**src/rtl/sync_pkg.sv**
```systemverilog
// Shared constants and helpers for the synchronizer filter bank.
package sync_pkg;

  localparam int unsigned SYNC_MIN_STAGES = 2;
  localparam int unsigned SYNC_MIN_FILTER = 1;
  // Upper bound on vector width that popcount() can handle.
  localparam int unsigned SYNC_MAX_WIDTH  = 64;

  // Number of set bits in a vector zero-extended to SYNC_MAX_WIDTH.
  function automatic int unsigned popcount(input logic [SYNC_MAX_WIDTH-1:0] v);
    int unsigned cnt;
    cnt = 0;
    for (int i = 0; i < SYNC_MAX_WIDTH; i++) begin
      cnt = cnt + 32'(v[i]);
    end
    return cnt;
  endfunction

endpackage

```
**src/rtl/sync_filter_bit.sv**
```systemverilog
// One channel of the bank: flop-chain synchronizer, persistence filter and
// registered rise/fall pulses derived from the filtered value.
module sync_filter_bit
  import sync_pkg::*;
#(
  parameter int unsigned STAGES     = 2,
  parameter int unsigned FILTER_CNT = 1
) (
  input  logic clk,
  input  logic rst_n,
  input  logic din,
  output logic sync_out,
  output logic filt_out,
  output logic rise,
  output logic fall
);

  localparam int unsigned CntW = $clog2(FILTER_CNT + 1);
  localparam logic [CntW-1:0] CntLast = CntW'(FILTER_CNT - 1);

  logic [STAGES-1:0] chain_q, chain_d;
  logic [CntW-1:0]   cnt_q, cnt_d;
  logic              filt_q, filt_d;
  logic              rise_q, rise_d;
  logic              fall_q, fall_d;

  assign sync_out = chain_q[STAGES-1];
  assign filt_out = filt_q;
  assign rise     = rise_q;
  assign fall     = fall_q;

  // Plain shift: no logic between synchronizer stages.
  always_comb begin
    chain_d = {chain_q[STAGES-2:0], din};
  end

  // Persistence filter: accept a new value only after FILTER_CNT consecutive
  // cycles of disagreement; any agreement restarts the count.
  always_comb begin
    cnt_d  = cnt_q;
    filt_d = filt_q;
    rise_d = 1'b0;
    fall_d = 1'b0;
    if (sync_out != filt_q) begin
      if (cnt_q == CntLast) begin
        filt_d = sync_out;
        cnt_d  = '0;
        rise_d = sync_out;
        fall_d = ~sync_out;
      end else begin
        cnt_d = cnt_q + CntW'(1);
      end
    end else begin
      cnt_d = '0;
    end
  end

  // State registers; everything clears on reset so propagation restarts.
  always_ff @(posedge clk or negedge rst_n) begin
    if (!rst_n) begin
      chain_q <= '0;
      cnt_q   <= '0;
      filt_q  <= 1'b0;
      rise_q  <= 1'b0;
      fall_q  <= 1'b0;
    end else begin
      chain_q <= chain_d;
      cnt_q   <= cnt_d;
      filt_q  <= filt_d;
      rise_q  <= rise_d;
      fall_q  <= fall_d;
    end
  end

endmodule

```
**src/rtl/sync_filter_bank.sv**
```systemverilog
// WIDTH independent synchronizer/filter channels. Optional gray-code checker
// enabled by defining SYNC_GRAY_CHECK_EN; without it gray_err is tied low.
module sync_filter_bank
  import sync_pkg::*;
#(
  parameter int unsigned WIDTH      = 4,
  parameter int unsigned STAGES     = 2,
  parameter int unsigned FILTER_CNT = 1
) (
  input  logic             clk,
  input  logic             rst_n,
  input  logic [WIDTH-1:0] din,
  output logic [WIDTH-1:0] sync_out,
  output logic [WIDTH-1:0] filt_out,
  output logic [WIDTH-1:0] rise,
  output logic [WIDTH-1:0] fall,
  output logic             gray_err
);

  if (STAGES < SYNC_MIN_STAGES) begin : g_bad_stages
    $error("sync_filter_bank: STAGES must be >= %0d", SYNC_MIN_STAGES);
  end
  if (FILTER_CNT < SYNC_MIN_FILTER) begin : g_bad_filter
    $error("sync_filter_bank: FILTER_CNT must be >= %0d", SYNC_MIN_FILTER);
  end
  if (WIDTH < 1 || WIDTH > SYNC_MAX_WIDTH) begin : g_bad_width
    $error("sync_filter_bank: WIDTH must be 1..%0d", SYNC_MAX_WIDTH);
  end

  for (genvar g = 0; g < WIDTH; g++) begin : g_bit
    sync_filter_bit #(
      .STAGES     (STAGES),
      .FILTER_CNT (FILTER_CNT)
    ) u_bit (
      .clk      (clk),
      .rst_n    (rst_n),
      .din      (din[g]),
      .sync_out (sync_out[g]),
      .filt_out (filt_out[g]),
      .rise     (rise[g]),
      .fall     (fall[g])
    );
  end

`ifdef SYNC_GRAY_CHECK_EN
  logic [WIDTH-1:0] prev_q, prev_d;
  logic             gray_err_q, gray_err_d;

  assign gray_err = gray_err_q;

  // Sticky flag: a gray-coded vector may change at most one bit per cycle.
  always_comb begin
    prev_d     = sync_out;
    gray_err_d = gray_err_q;
    if (popcount(SYNC_MAX_WIDTH'(sync_out ^ prev_q)) > 1) begin
      gray_err_d = 1'b1;
    end
  end

  // Previous-value register and flag; only reset clears the flag.
  always_ff @(posedge clk or negedge rst_n) begin
    if (!rst_n) begin
      prev_q     <= '0;
      gray_err_q <= 1'b0;
    end else begin
      prev_q     <= prev_d;
      gray_err_q <= gray_err_d;
    end
  end
`else
  assign gray_err = 1'b0;
`endif

endmodule

```
**config.mk**
```make
export PLATFORM = ihp-sg13g2
export DESIGN_NAME = sync_filter_bank
export DESIGN_NICKNAME = d
export VERILOG_FILES = /design/src/rtl/sync_pkg.sv /design/src/rtl/sync_filter_bit.sv /design/src/rtl/sync_filter_bank.sv
export SDC_FILE = /design/constraint.sdc
export NUM_CORES = 1
export LEC_CHECK = 0
export BUFFER_PORTS_ARGS = -buffer_cell sg13g2_buf_2
export CORE_AREA = 20 20 83 86
export CTS_BUF_LIST = sg13g2_buf_16
export CTS_CLUSTER_SIZE = 6
export DETAILED_ROUTE_END_ITERATION = 10
export DIE_AREA = 0 0 103 106
export GPL_TIMING_DRIVEN = 0
export HOLD_SLACK_MARGIN = 0.05
export PLACE_DENSITY = 0.57
export SYNTH_ARGS = -nofsm -noshare
export SYNTH_HDL_FRONTEND = slang
export SYNTH_HIERARCHICAL = 1
export SYNTH_SLANG_ARGS = --single-unit
```
**constraint.sdc**
```tcl
create_clock -name clk -period 1.3 [get_ports clk]
set_clock_uncertainty 0.1 [all_clocks]
set_input_delay 0.13 -clock clk [delete_from_list [all_inputs] [get_ports clk]]
set_output_delay 0.13 -clock clk [all_outputs]
set_load 0.05 [all_outputs]
```
==> results of run 1 <==
==> cell families (layout without fill, tap and decap cells) <==
kind of cell  count (synthesis)  in the layout  share of synthesized area (%)
simple gates                  8              8                          9.032
other cells                   1              1                         0.6452
flops                        20             20                          87.10
buf+inv                       5             38                          3.226
==> cells in the mapped netlist <==
master	n	area share, %
tielo	1	0.65
buf_1	5	3.2
dfrbpq_1	20	87
nor2b_2	8	9.0
==> state kept, by name, summed over array words and instances, names as in the netlist <==
signal and cells:
g_bit.u_bit/chain_q 8, g_bit.u_bit/fall 4, g_bit.u_bit/filt_out 4, g_bit.u_bit/rise 4
==> through the flow <==
stage	total power, W	util, %
detailed placement	0.0009566	35.43
floorplan	0.0009211	-
finish	0.001691	43.17
CTS	0.001707	43.17
global placement	0.0009535	34.86
global route	0.001734	43.17
==> layer usage <==
metal	vias up	track usage (%)
Metal1	183	-
Metal2	113	5.241
Metal3	0	4.147
Metal4	0	0
Metal5	-	0
==> power by group <==
| group | internal, W | total [W] | switching (W) |
|---|---|---|---|
| combinational | 0.0000357 | 0.0000962 | 0.0000605 |
| sequential | 0.000851 | 0.000860 | 0.00000882 |
| clock | 0.000558 | 0.000735 | 0.000176 |
==> path summary, 6_finish.rpt <==
check	from	end	slack, ns
min reg2reg	g_bit[0].u_bit/chain_q[0]	g_bit[0].u_bit/chain_q[1]	0.09
min in group asynchronous	rst_n	g_bit[3].u_bit/filt_out	0.23
max	g_bit[3].u_bit/chain_q[1]	sync_out[3]	0.57
max in group asynchronous	rst_n	g_bit[1].u_bit/chain_q[0]	0.58
max reg2reg	g_bit[3].u_bit/chain_q[1]	g_bit[3].u_bit/rise	0.76
min	g_bit[0].u_bit/chain_q[0]	g_bit[0].u_bit/chain_q[1]	0.09
==> repair_timing <==
item / 4_1_cts / 5_1_grt
resized for setup: 0 / 0
setup buffers: 0 / 0
endpoints found under the hold margin: 4 / 0
hold buffers: 4 / 0
==> cell type report <==
cell class	instances	area (um^2)	area share, %
flip-flops and latches	20	979.8	60.13
repair buffers	28	277.6	17.04
clock buffers	5	226.8	13.92
multi-input cells	8	101.6	6.236
plain buffers	5	36.29	2.227
tie cells	1	7.258	0.4454
==> reports/summary.txt, run 1 <==
Die Y - 106 um
Unique masters post-synth - 4
Final Cycle Share - 56.48%
vias per inst - 4.418
max cap viols - 0
gr ovfl total - 0
max-fanout violation count - 0
CP Cell Sequence - buf_2
Cell Area, Placed - 0.001337 mm^2
Final setup viols - 0
CTS tree - done
R2R depth - 1
TritonCTS buffer count - 5
Tmin final - 0.7343 ns
CP top delay family - flip-flops
# DRC - 0
Fill cells - 225
unrepaired setup endpoints after global routing - no
design area - 0.001629 mm^2
Initial Utilization - 29.81%
routed wl Metal3 - 748 um
pin count of the biggest net entering global routing - 9
first-pass GRT wire length - 2340 um
Sinks on Clock Net - 20
Setup crit end kind - primary output
initial antenna violation count - 0
Least-Margin Pin Slew - 0.2176 ns
flops & latches, synth - 20
CP Class - reg -> out
CP max FO - 4
NumNets Final - 75
area growth from synthesis to layout - 44.84%
Avg WL per Cell - 22.76 um
Post-Syn Area - 0.001125 mm^2
placed instance count - 58
Final Non-Filler Cells - 67
CORE AREA - 0.003774 mm^2
Worst setup SP type - flip-flop
WL final - 1525 um
DR iter-0 viols - 5
Max Used Layer - Metal3
wl on Metal2 - 777 um
Synthesis Warnings - 7
source-to-sink clock delay at the later pin of the worst-skew pair - 0.13 ns
hpwl dp - 1208 um
commonest non-fill, non-tap cell in the layout - buf_2
pwr/cell area - 1038 mW/mm^2
Clock Tree Buf Depth - 2
routed wl Metal4 - 0 um
die area - 0.01092 mm^2
Via Count - 296
port bufs - 21
root buffer cell - buf_16
fmax - 1362 MHz
Worst Hold Path Cells - 0
vias in the first global route - 352
die width - 103 um
Fin. Hold Viols - 0
commonest cells after routing, fill and taps aside - buf_2 (21), dfrbpq_1 (20), buf_1 (8), nor2b_2 (8), buf_16 (5)
max-slew violations - 0
Worst Setup Slack post-DPL - 0.4216 ns
Fin Setup TNS - 0 ns
total track usage - 2.312%
# diodes - 0
tap cells - 0
clock transition at the registers of the reported paths - 0.02 ns
number of cells on the critical path - 1
Syn Area/Cell - 33.09 um^2
share of layout cells above drive strength 1 - 50.75%
sequential area share after synthesis - 87.10%
maximum vdd drop - 0.005178 V
status - finished clean
H-tree Lvls - 2
leakage power - 147.8 nW
I/O pin count - 23
Worst Path Buf+Inv - 1
FP Rows - 16
final setup margin - 0.5657 ns
first-pass detailed-route iteration total - 2
cell count after synthesis - 34
CP peak stage delay - 0.21 ns
Post-Syn Nets - 40
CP max stage cell - dfrbpq_1
Tightest Hold Check Type - reg -> reg
relative slew slack - 91.32%
CP Data Required Time - 1.07 ns
Critical Path AT - 0.50 ns
hold slack - 0.08922 ns
RD Place Congestion - 0.4970
post-route antenna net violation count - 0
Power figures use the tool's default switching activity.
==> run 2: changes to the inputs <==
--- a/config.mk
+++ b/config.mk
@@ -5,6 +5,7 @@
 export SDC_FILE = /design/constraint.sdc
 export NUM_CORES = 1
 export LEC_CHECK = 0
+export ABC_AREA = 1
 export BUFFER_PORTS_ARGS = -buffer_cell sg13g2_buf_2
 export CORE_AREA = 20 20 83 86
 export CTS_BUF_LIST = sg13g2_buf_16
@@ -13,7 +14,7 @@
 export DIE_AREA = 0 0 103 106
 export GPL_TIMING_DRIVEN = 0
 export HOLD_SLACK_MARGIN = 0.05
-export PLACE_DENSITY = 0.57
+export PLACE_DENSITY = 0.58
 export SYNTH_ARGS = -nofsm -noshare
 export SYNTH_HDL_FRONTEND = slang
 export SYNTH_HIERARCHICAL = 1
==> constraint.sdc (replaced) <==
create_clock -name clk -period 0.8 [get_ports clk]
set_clock_uncertainty 0.1 [all_clocks]
set_input_delay 0.08 -clock clk [delete_from_list [all_inputs] [get_ports clk]]
set_output_delay 0.08 -clock clk [all_outputs]
set_load 0.05 [all_outputs]
==> run 2 against run 1 <==
Total power increased by 63%. Worst setup slack got worse by 0.47 ns. Core utilization increased by 1.6 points. Register-to-register slack got worse by 0.48 ns. Hold slack about the same. Combinational power increased by 63%. Critical path depth unchanged. Non-clock buffer count increased by 1. Critical path type unchanged. Largest cell class unchanged. Largest power group unchanged. Highest routed layer unchanged.
==> reports/summary.txt, run 2 <==
status - finished clean
Synth area leaders - dfrbpq_1 (84%), nor2_2 (7.5%), inv_2 (5.0%), buf_1 (3.1%), tielo (0.62%)
gr ovfl total - 0 (unchanged)
leakage power - 144.9 nW (-2.0%)
Via Count - 320 (+8.1%)
commonest cells after routing, fill and taps aside - buf_2 (22), dfrbpq_1 (20), inv_2 (8), nor2_2 (8), buf_1 (7)
I/O pin count - 23 (unchanged)
Final Cycle Share - 87.55%
Main synth FF type - dfrbpq_1
tap cells - 0 (unchanged)
fmax - 1428 MHz
DR iter-0 viols - 7 (+2)
Post-Syn Nets - 48 (+20%)
Avg WL per Cell - 21.42 um (-5.9%)
area growth from synthesis to layout - 44.72% (about the same)
initial antenna violation count - 0 (unchanged)
synth cell count leaders - dfrbpq_1 (20), inv_2 (8), nor2_2 (8)
CP max FO - 4 (unchanged)
maximum vdd drop - 0.009130 V (+76%)
TritonCTS buffer count - 5 (unchanged)
sequential area share after synthesis - 83.85% (-3.2 points)
Final setup viols - 0 (unchanged)
share of layout cells above drive strength 1 - 56.58% (+5.8 points)
source-to-sink clock delay at the later pin of the worst-skew pair - 0.13 ns (about the same)
CORE AREA - 0.003774 mm^2 (unchanged)
commonest non-fill, non-tap cell in the layout - buf_2
CP top delay family - flip-flops
share of the synthesized area in the top cell type - 83.85% (-3.2 points)
CP Cell Sequence - buf_2
Worst Path Buf+Inv - 1 (unchanged)
Worst setup SP type - flip-flop
Least-Margin Pin Slew - 0.1973 ns (-0.02031 ns)
total track usage - 2.360% (+0.048 points)
max-fanout violation count - 0 (unchanged)
first-pass detailed-route iteration total - 2 (unchanged)
Yosys top cell by area - dfrbpq_1
CTS tree - done
routed wl Metal4 - 0 um (unchanged)
Fin. Hold Viols - 0 (unchanged)
Die Y - 106 um (unchanged)
unrepaired setup endpoints after global routing - no
Sinks on Clock Net - 20 (unchanged)
Tightest Hold Check Type - reg -> reg
post-route antenna net violation count - 0 (unchanged)
final core utilization - 44.81% (+1.6 points)
CP Data Required Time - 0.62 ns (-0.45 ns)
H-tree Lvls - 2 (unchanged)
vias in the first global route - 376 (+6.8%)
routed wl Metal3 - 799 um (+6.8%)
FP Rows - 16 (unchanged)
clock transition at the registers of the reported paths - 0.02 ns (about the same)
Critical Path Source - g_bit[1].u_bit/chain_q[1]
Initial Utilization - 30.96% (+1.2 points)
Tmin final - 0.7004 ns
# diodes - 0 (unchanged)
Worst R2R Start - g_bit[1].u_bit/chain_q[1]
max FFs per register - 8 (unchanged)
wl on Metal2 - 829 um (+6.7%)
RD Place Congestion - 0.5274 (+6.1%)
NumNets Final - 84 (+12%)
Cell Area, Placed - 0.001381 mm^2 (+3.3%)
Critical Path AT - 0.52 ns (+0.02 ns)
Syn Area/Cell - 27.82 um^2 (-16%)
cell count after synthesis - 42 (+24%)
max-slew violations - 0 (unchanged)
root buffer cell - buf_16
hpwl dp - 1298 um (+7.4%)
max cap viols - 0 (unchanged)
WL final - 1628 um (+6.8%)
placed instance count - 66 (+14%)
Largest Register - g_bit.u_bit/chain_q
CP max stage cell - dfrbpq_1
Synthesis Warnings - 7 (unchanged)
vias per inst - 4.211 (-4.7%)
Worst Min Path Start - g_bit[0].u_bit/chain_q[0]
flops & latches, synth - 20 (unchanged)
die area - 0.01092 mm^2 (unchanged)
first-pass GRT wire length - 2491 um (+6.5%)
most common cell in the netlist - dfrbpq_1
die width - 103 um (unchanged)
# DRC - 0 (unchanged)
design area - 0.001691 mm^2 (+3.8%)
relative slew slack - 92.13% (+0.81 points)
Unique masters post-synth - 5 (+1)
pin count of the biggest net entering global routing - 9 (unchanged)
pwr/cell area - 1630 mW/mm^2 (+57%)
port bufs - 21 (unchanged)
CP Class - reg -> out
Post-Syn Area - 0.001168 mm^2 (+3.9%)
Setup crit end kind - primary output
Clock Tree Buf Depth - 2 (unchanged)
CP peak stage delay - 0.22 ns (about the same)
Final Non-Filler Cells - 76 (+13%)
## run 2: cells by family (layout without fill, tap and decap cells)
kind of cell,Yosys count,in the layout,synth area share [%]
AND/OR/NAND/NOR,8,8,7.453
buffers and inverters,13,47,8.075
other,1,1,0.6211
flip-flops,20,20,83.85
## run 2: final cells by class
type | count | area, um^2
Timing Repair Buffer | 29 | 295.7
Tie cell | 1 | 7.258
Multi-Input combinational cell | 8 | 87.09
Clock buffer | 5 | 226.8
Buffer | 5 | 36.29
Sequential cell | 20 | 979.8
Inverter | 8 | 58.06
Fill cell | 224 | 2083
## run 2: final timing paths
| kind | endpoint | slack, ns | cells past startpoint |
|---|---|---|---|
| worst min-delay path | g_bit[0].u_bit/chain_q[1] | 0.09 | 0 |
| min in group asynchronous | g_bit[0].u_bit/chain_q[1] | 0.24 | 2 |
| worst max register to register | g_bit[1].u_bit/filt_out | 0.28 | 1 |
| max in group asynchronous | g_bit[1].u_bit/fall | 0.16 | 3 |
| worst max-delay path | sync_out[1] | 0.1 | 1 |
| worst min register to register | g_bit[0].u_bit/chain_q[1] | 0.09 | 0 |
## run 2: through the flow
step | hold WS, ns | total power [W] | setup TNS (ns) | setup WS (ns)
after global placement | 0.07119 | 0.001549 | 0 | 0.1780
after global routing | 0.09271 | 0.002818 | 0 | 0.07142
final | 0.08949 | 0.002756 | 0 | 0.09961
after floorplan | 0.01223 | 0.001496 | 0 | 0.1350
after CTS | 0.08959 | 0.002784 | 0 | 0.05038
after detailed placement | 0.07101 | 0.001554 | -0.9391 | -0.1140
## run 2: power by group
| group | switching [W] | total [W] | internal, W |
|---|---|---|---|
| registers | 0.0000173 | 0.00140 | 0.00138 |
| clock network | 0.000291 | 0.00120 | 0.000907 |
| logic | 0.000104 | 0.000157 | 0.0000536 |
## run 2: timing repair
| action | 4_1_cts | 5_1_grt |
|---|---|---|
| gates resized for setup | 0 | 1 |
| endpoints found under the hold margin | 6 | 0 |
| endpoints found under the setup margin | 0 | 6 |
| setup buffers | 0 | 0 |
| hold buffers | 5 | 0 |
## run 2: metal layers
metal	share of wire, %	global-route usage, %
Metal2	51	5.471
Metal5	0	0
Metal4	0	0
Metal3	49	4.147
==> run 3: changes to the inputs <==
--- a/config.mk
+++ b/config.mk
@@ -7,6 +7,8 @@
 export LEC_CHECK = 0
 export ABC_AREA = 1
 export BUFFER_PORTS_ARGS = -buffer_cell sg13g2_buf_2
+export CELL_PAD_IN_SITES_DETAIL_PLACEMENT = 1
+export CELL_PAD_IN_SITES_GLOBAL_PLACEMENT = 1
 export CORE_AREA = 20 20 83 86
 export CTS_BUF_LIST = sg13g2_buf_16
 export CTS_CLUSTER_SIZE = 6
@@ -14,7 +16,7 @@
 export DIE_AREA = 0 0 103 106
 export GPL_TIMING_DRIVEN = 0
 export HOLD_SLACK_MARGIN = 0.05
-export PLACE_DENSITY = 0.58
+export PLACE_DENSITY = 0.67
 export SYNTH_ARGS = -nofsm -noshare
 export SYNTH_HDL_FRONTEND = slang
 export SYNTH_HIERARCHICAL = 1
==> run 3 against run 2 <==
Fmax is 3.1% lower. Cell area is 0.11% lower. Register-to-register slack hardly changed. Core utilization hardly changed. Flip-flop and latch count stayed put. Wire length is 14% higher. Sequential power hardly changed. First-iteration DRC count stayed put. Combinational power hardly changed. Critical endpoint is now g_bit[1].u_bit/rise. Largest power group unchanged. Highest routed layer unchanged.
==> reports/summary.txt, run 3 (same netlist as run 2, synthesis figures left out) <==
status - finished clean
Least-Margin Pin Slew - 0.2116 ns (+0.01434 ns)
relative slew slack - 91.56% (-0.57 points)
maximum vdd drop - 0.004342 V (-52%)
die area - 0.01092 mm^2 (unchanged)
gr ovfl total - 0 (unchanged)
CP peak stage delay - 0.25 ns (+0.03 ns)
Setup crit end kind - async pin
Clock Tree Buf Depth - 2 (unchanged)
Initial Utilization - 30.96% (unchanged)
CP max stage cell - buf_1
max FFs per register - 8 (unchanged)
Final setup viols - 0 (unchanged)
Die Y - 106 um (unchanged)
CP Data Required Time - 0.65 ns (+0.03 ns)
WL final - 1851 um (+14%)
post-cts repair resize count - 0 (unchanged)
Reg power frac - 50.6% (-0.2 points)
Final Cycle Share - 90.39% (+2.8 points)
post-route antenna net violation count - 0 (unchanged)
leakage power - 139.7 nW (-3.6%)
unrepaired setup endpoints after global routing - no
Largest Register - g_bit.u_bit/chain_q
Sw Pwr - 0.0004252 W (+3.4%)
I/O pin count - 23 (unchanged)
Worst Setup Slack post-DPL - -0.1129 ns (+0.001109 ns)
FP Rows - 16 (unchanged)
first-pass detailed-route iteration total - 2 (unchanged)
TritonCTS buffer count - 5 (unchanged)
max-fanout violation count - 0 (unchanged)
Worst Min Path Start - g_bit[2].u_bit/chain_q[0]
Worst setup SP type - input port
sw frac - 15.35% (+0.43 points)
crit-path most repeated cell - buf_1
# DRC - 0 (unchanged)
Via Count - 336 (+5.0%)
total track usage - 2.755% (+0.39 points)
port bufs - 21 (unchanged)
Critical Path Source - rst_n
share of layout cells above drive strength 1 - 55.26% (-1.3 points)
clock transition at the registers of the reported paths - 0.02 ns (about the same)
Clk pwr share - 43.7% (+0.2 points)
first-pass GRT wire length - 2880 um (+16%)
H-tree Lvls - 2 (unchanged)
Fin. Hold Viols - 0 (unchanged)
max cap viols - 0 (unchanged)
vias in the first global route - 402 (+6.9%)
root buffer cell - buf_16
Critical Path AT - 0.57 ns (+0.05 ns)
CORE AREA - 0.003774 mm^2 (unchanged)
fmax - 1383 MHz (-3.1%)
final setup margin - 0.07687 ns (-0.02274 ns)
Tmin final - 0.7231 ns (+0.02274 ns)
Int Power - 0.002344 W (about the same)
vias per inst - 4.421 (+5.0%)
pin count of the biggest net entering global routing - 9 (unchanged)
NumNets Final - 84 (unchanged)
# diodes - 0 (unchanged)
pwr/cell area - 1640 mW/mm^2 (+0.59%)
Sinks on Clock Net - 20 (unchanged)
CP max FO - 8 (+4)
RD Place Congestion - 0.5287 (+0.25%)
Avg WL per Cell - 24.36 um (+14%)
Worst R2R Start - g_bit[0].u_bit/chain_q[1]
DR iter-0 viols - 7 (unchanged)
Final Non-Filler Cells - 76 (unchanged)
placed instance count - 66 (unchanged)
CP Cell Sequence - buf_2, buf_1, buf_1
Post-CTS Setup Bufs - 0 (unchanged)
tap cells - 0 (unchanged)
commonest non-fill, non-tap cell in the layout - buf_2
max-slew violations - 0 (unchanged)
area growth from synthesis to layout - 44.57%
CP Class - in -> async
CTS tree - done
source-to-sink clock delay at the later pin of the worst-skew pair - 0.13 ns (about the same)
commonest cells after routing, fill and taps aside - buf_2 (21), dfrbpq_1 (20), buf_1 (8), inv_2 (8), nor2_2 (8)
die width - 103 um (unchanged)
Comb power frac - 5.7% (about the same)
initial antenna violation count - 0 (unchanged)
Tightest Hold Check Type - reg -> reg
==> run 3: cell count changes in the layout (fill, tap and decap cells not counted) <==
cell and delta:
buf_1 +1, buf_2 -1
==> run 3: area by class of cell <==
cell class                      instances  area, um^2
Clock buffer                            5       226.8
Tie cell                                1       7.258
Inverter                                8       58.06
Sequential cell                        20       979.8
Timing Repair Buffer                   29       293.9
Fill cell                             238        2085
Multi-Input combinational cell          8       87.09
Buffer                                  5       36.29
==> run 3: stage by stage <==
stage               power, W  TNS (ns)  cell area, um^2  utilization (%)  hold slack, ns
floorplan           0.001496         0             1168                -         0.01223
global placement    0.001549         0             1359            36.01         0.07095
detailed placement  0.001557   -0.9756             1381            36.59         0.07281
CTS                 0.002797         0             1689            44.76         0.09139
global route        0.002847         0             1689            44.76         0.09428
finish              0.002770         0             1689            44.76         0.09007
==> run 3: power groups by stage <==
stage               registers [W]  logic [W]  clock network, W
global placement          0.00141   0.000141                 0
global route              0.00141   0.000169           0.00127
floorplan                 0.00147  0.0000221                 0
finish                    0.00140   0.000158           0.00121
CTS                       0.00140   0.000161           0.00123
detailed placement        0.00141   0.000147                 0
==> run 3: critical path, delay by kind of cell <==
| family | cells | cell delay [ns] |
|---|---|---|
| buf+inv | 3 | 0.49 |
==> run 3: metal layers <==
metal   track usage, %  vias to the layer above  routed length [um]
Metal1               -                      202                   -
Metal2           7.034                      134                 981
Metal5               0                        -                   0
Metal4               0                        0                   0
Metal3           4.378                        0                 869
==> run 3: timing repair <==
item                                    4_1_cts  5_1_grt
hold endpoints to repair                      6        0
endpoints found under the setup margin        0        0
hold buffers                                  5        0
==> run 3: final timing paths <==
check	to	cells past startpoint	slack, ns
max in group clk	sync_out[0]	1	0.09
hold reg to reg	g_bit[2].u_bit/chain_q[1]	0	0.09
hold / removal	g_bit[2].u_bit/chain_q[1]	0	0.09
setup reg to reg	g_bit[0].u_bit/filt_out	1	0.28
setup / recovery	g_bit[1].u_bit/rise	3	0.08
min in group asynchronous	g_bit[0].u_bit/rise	2	0.24
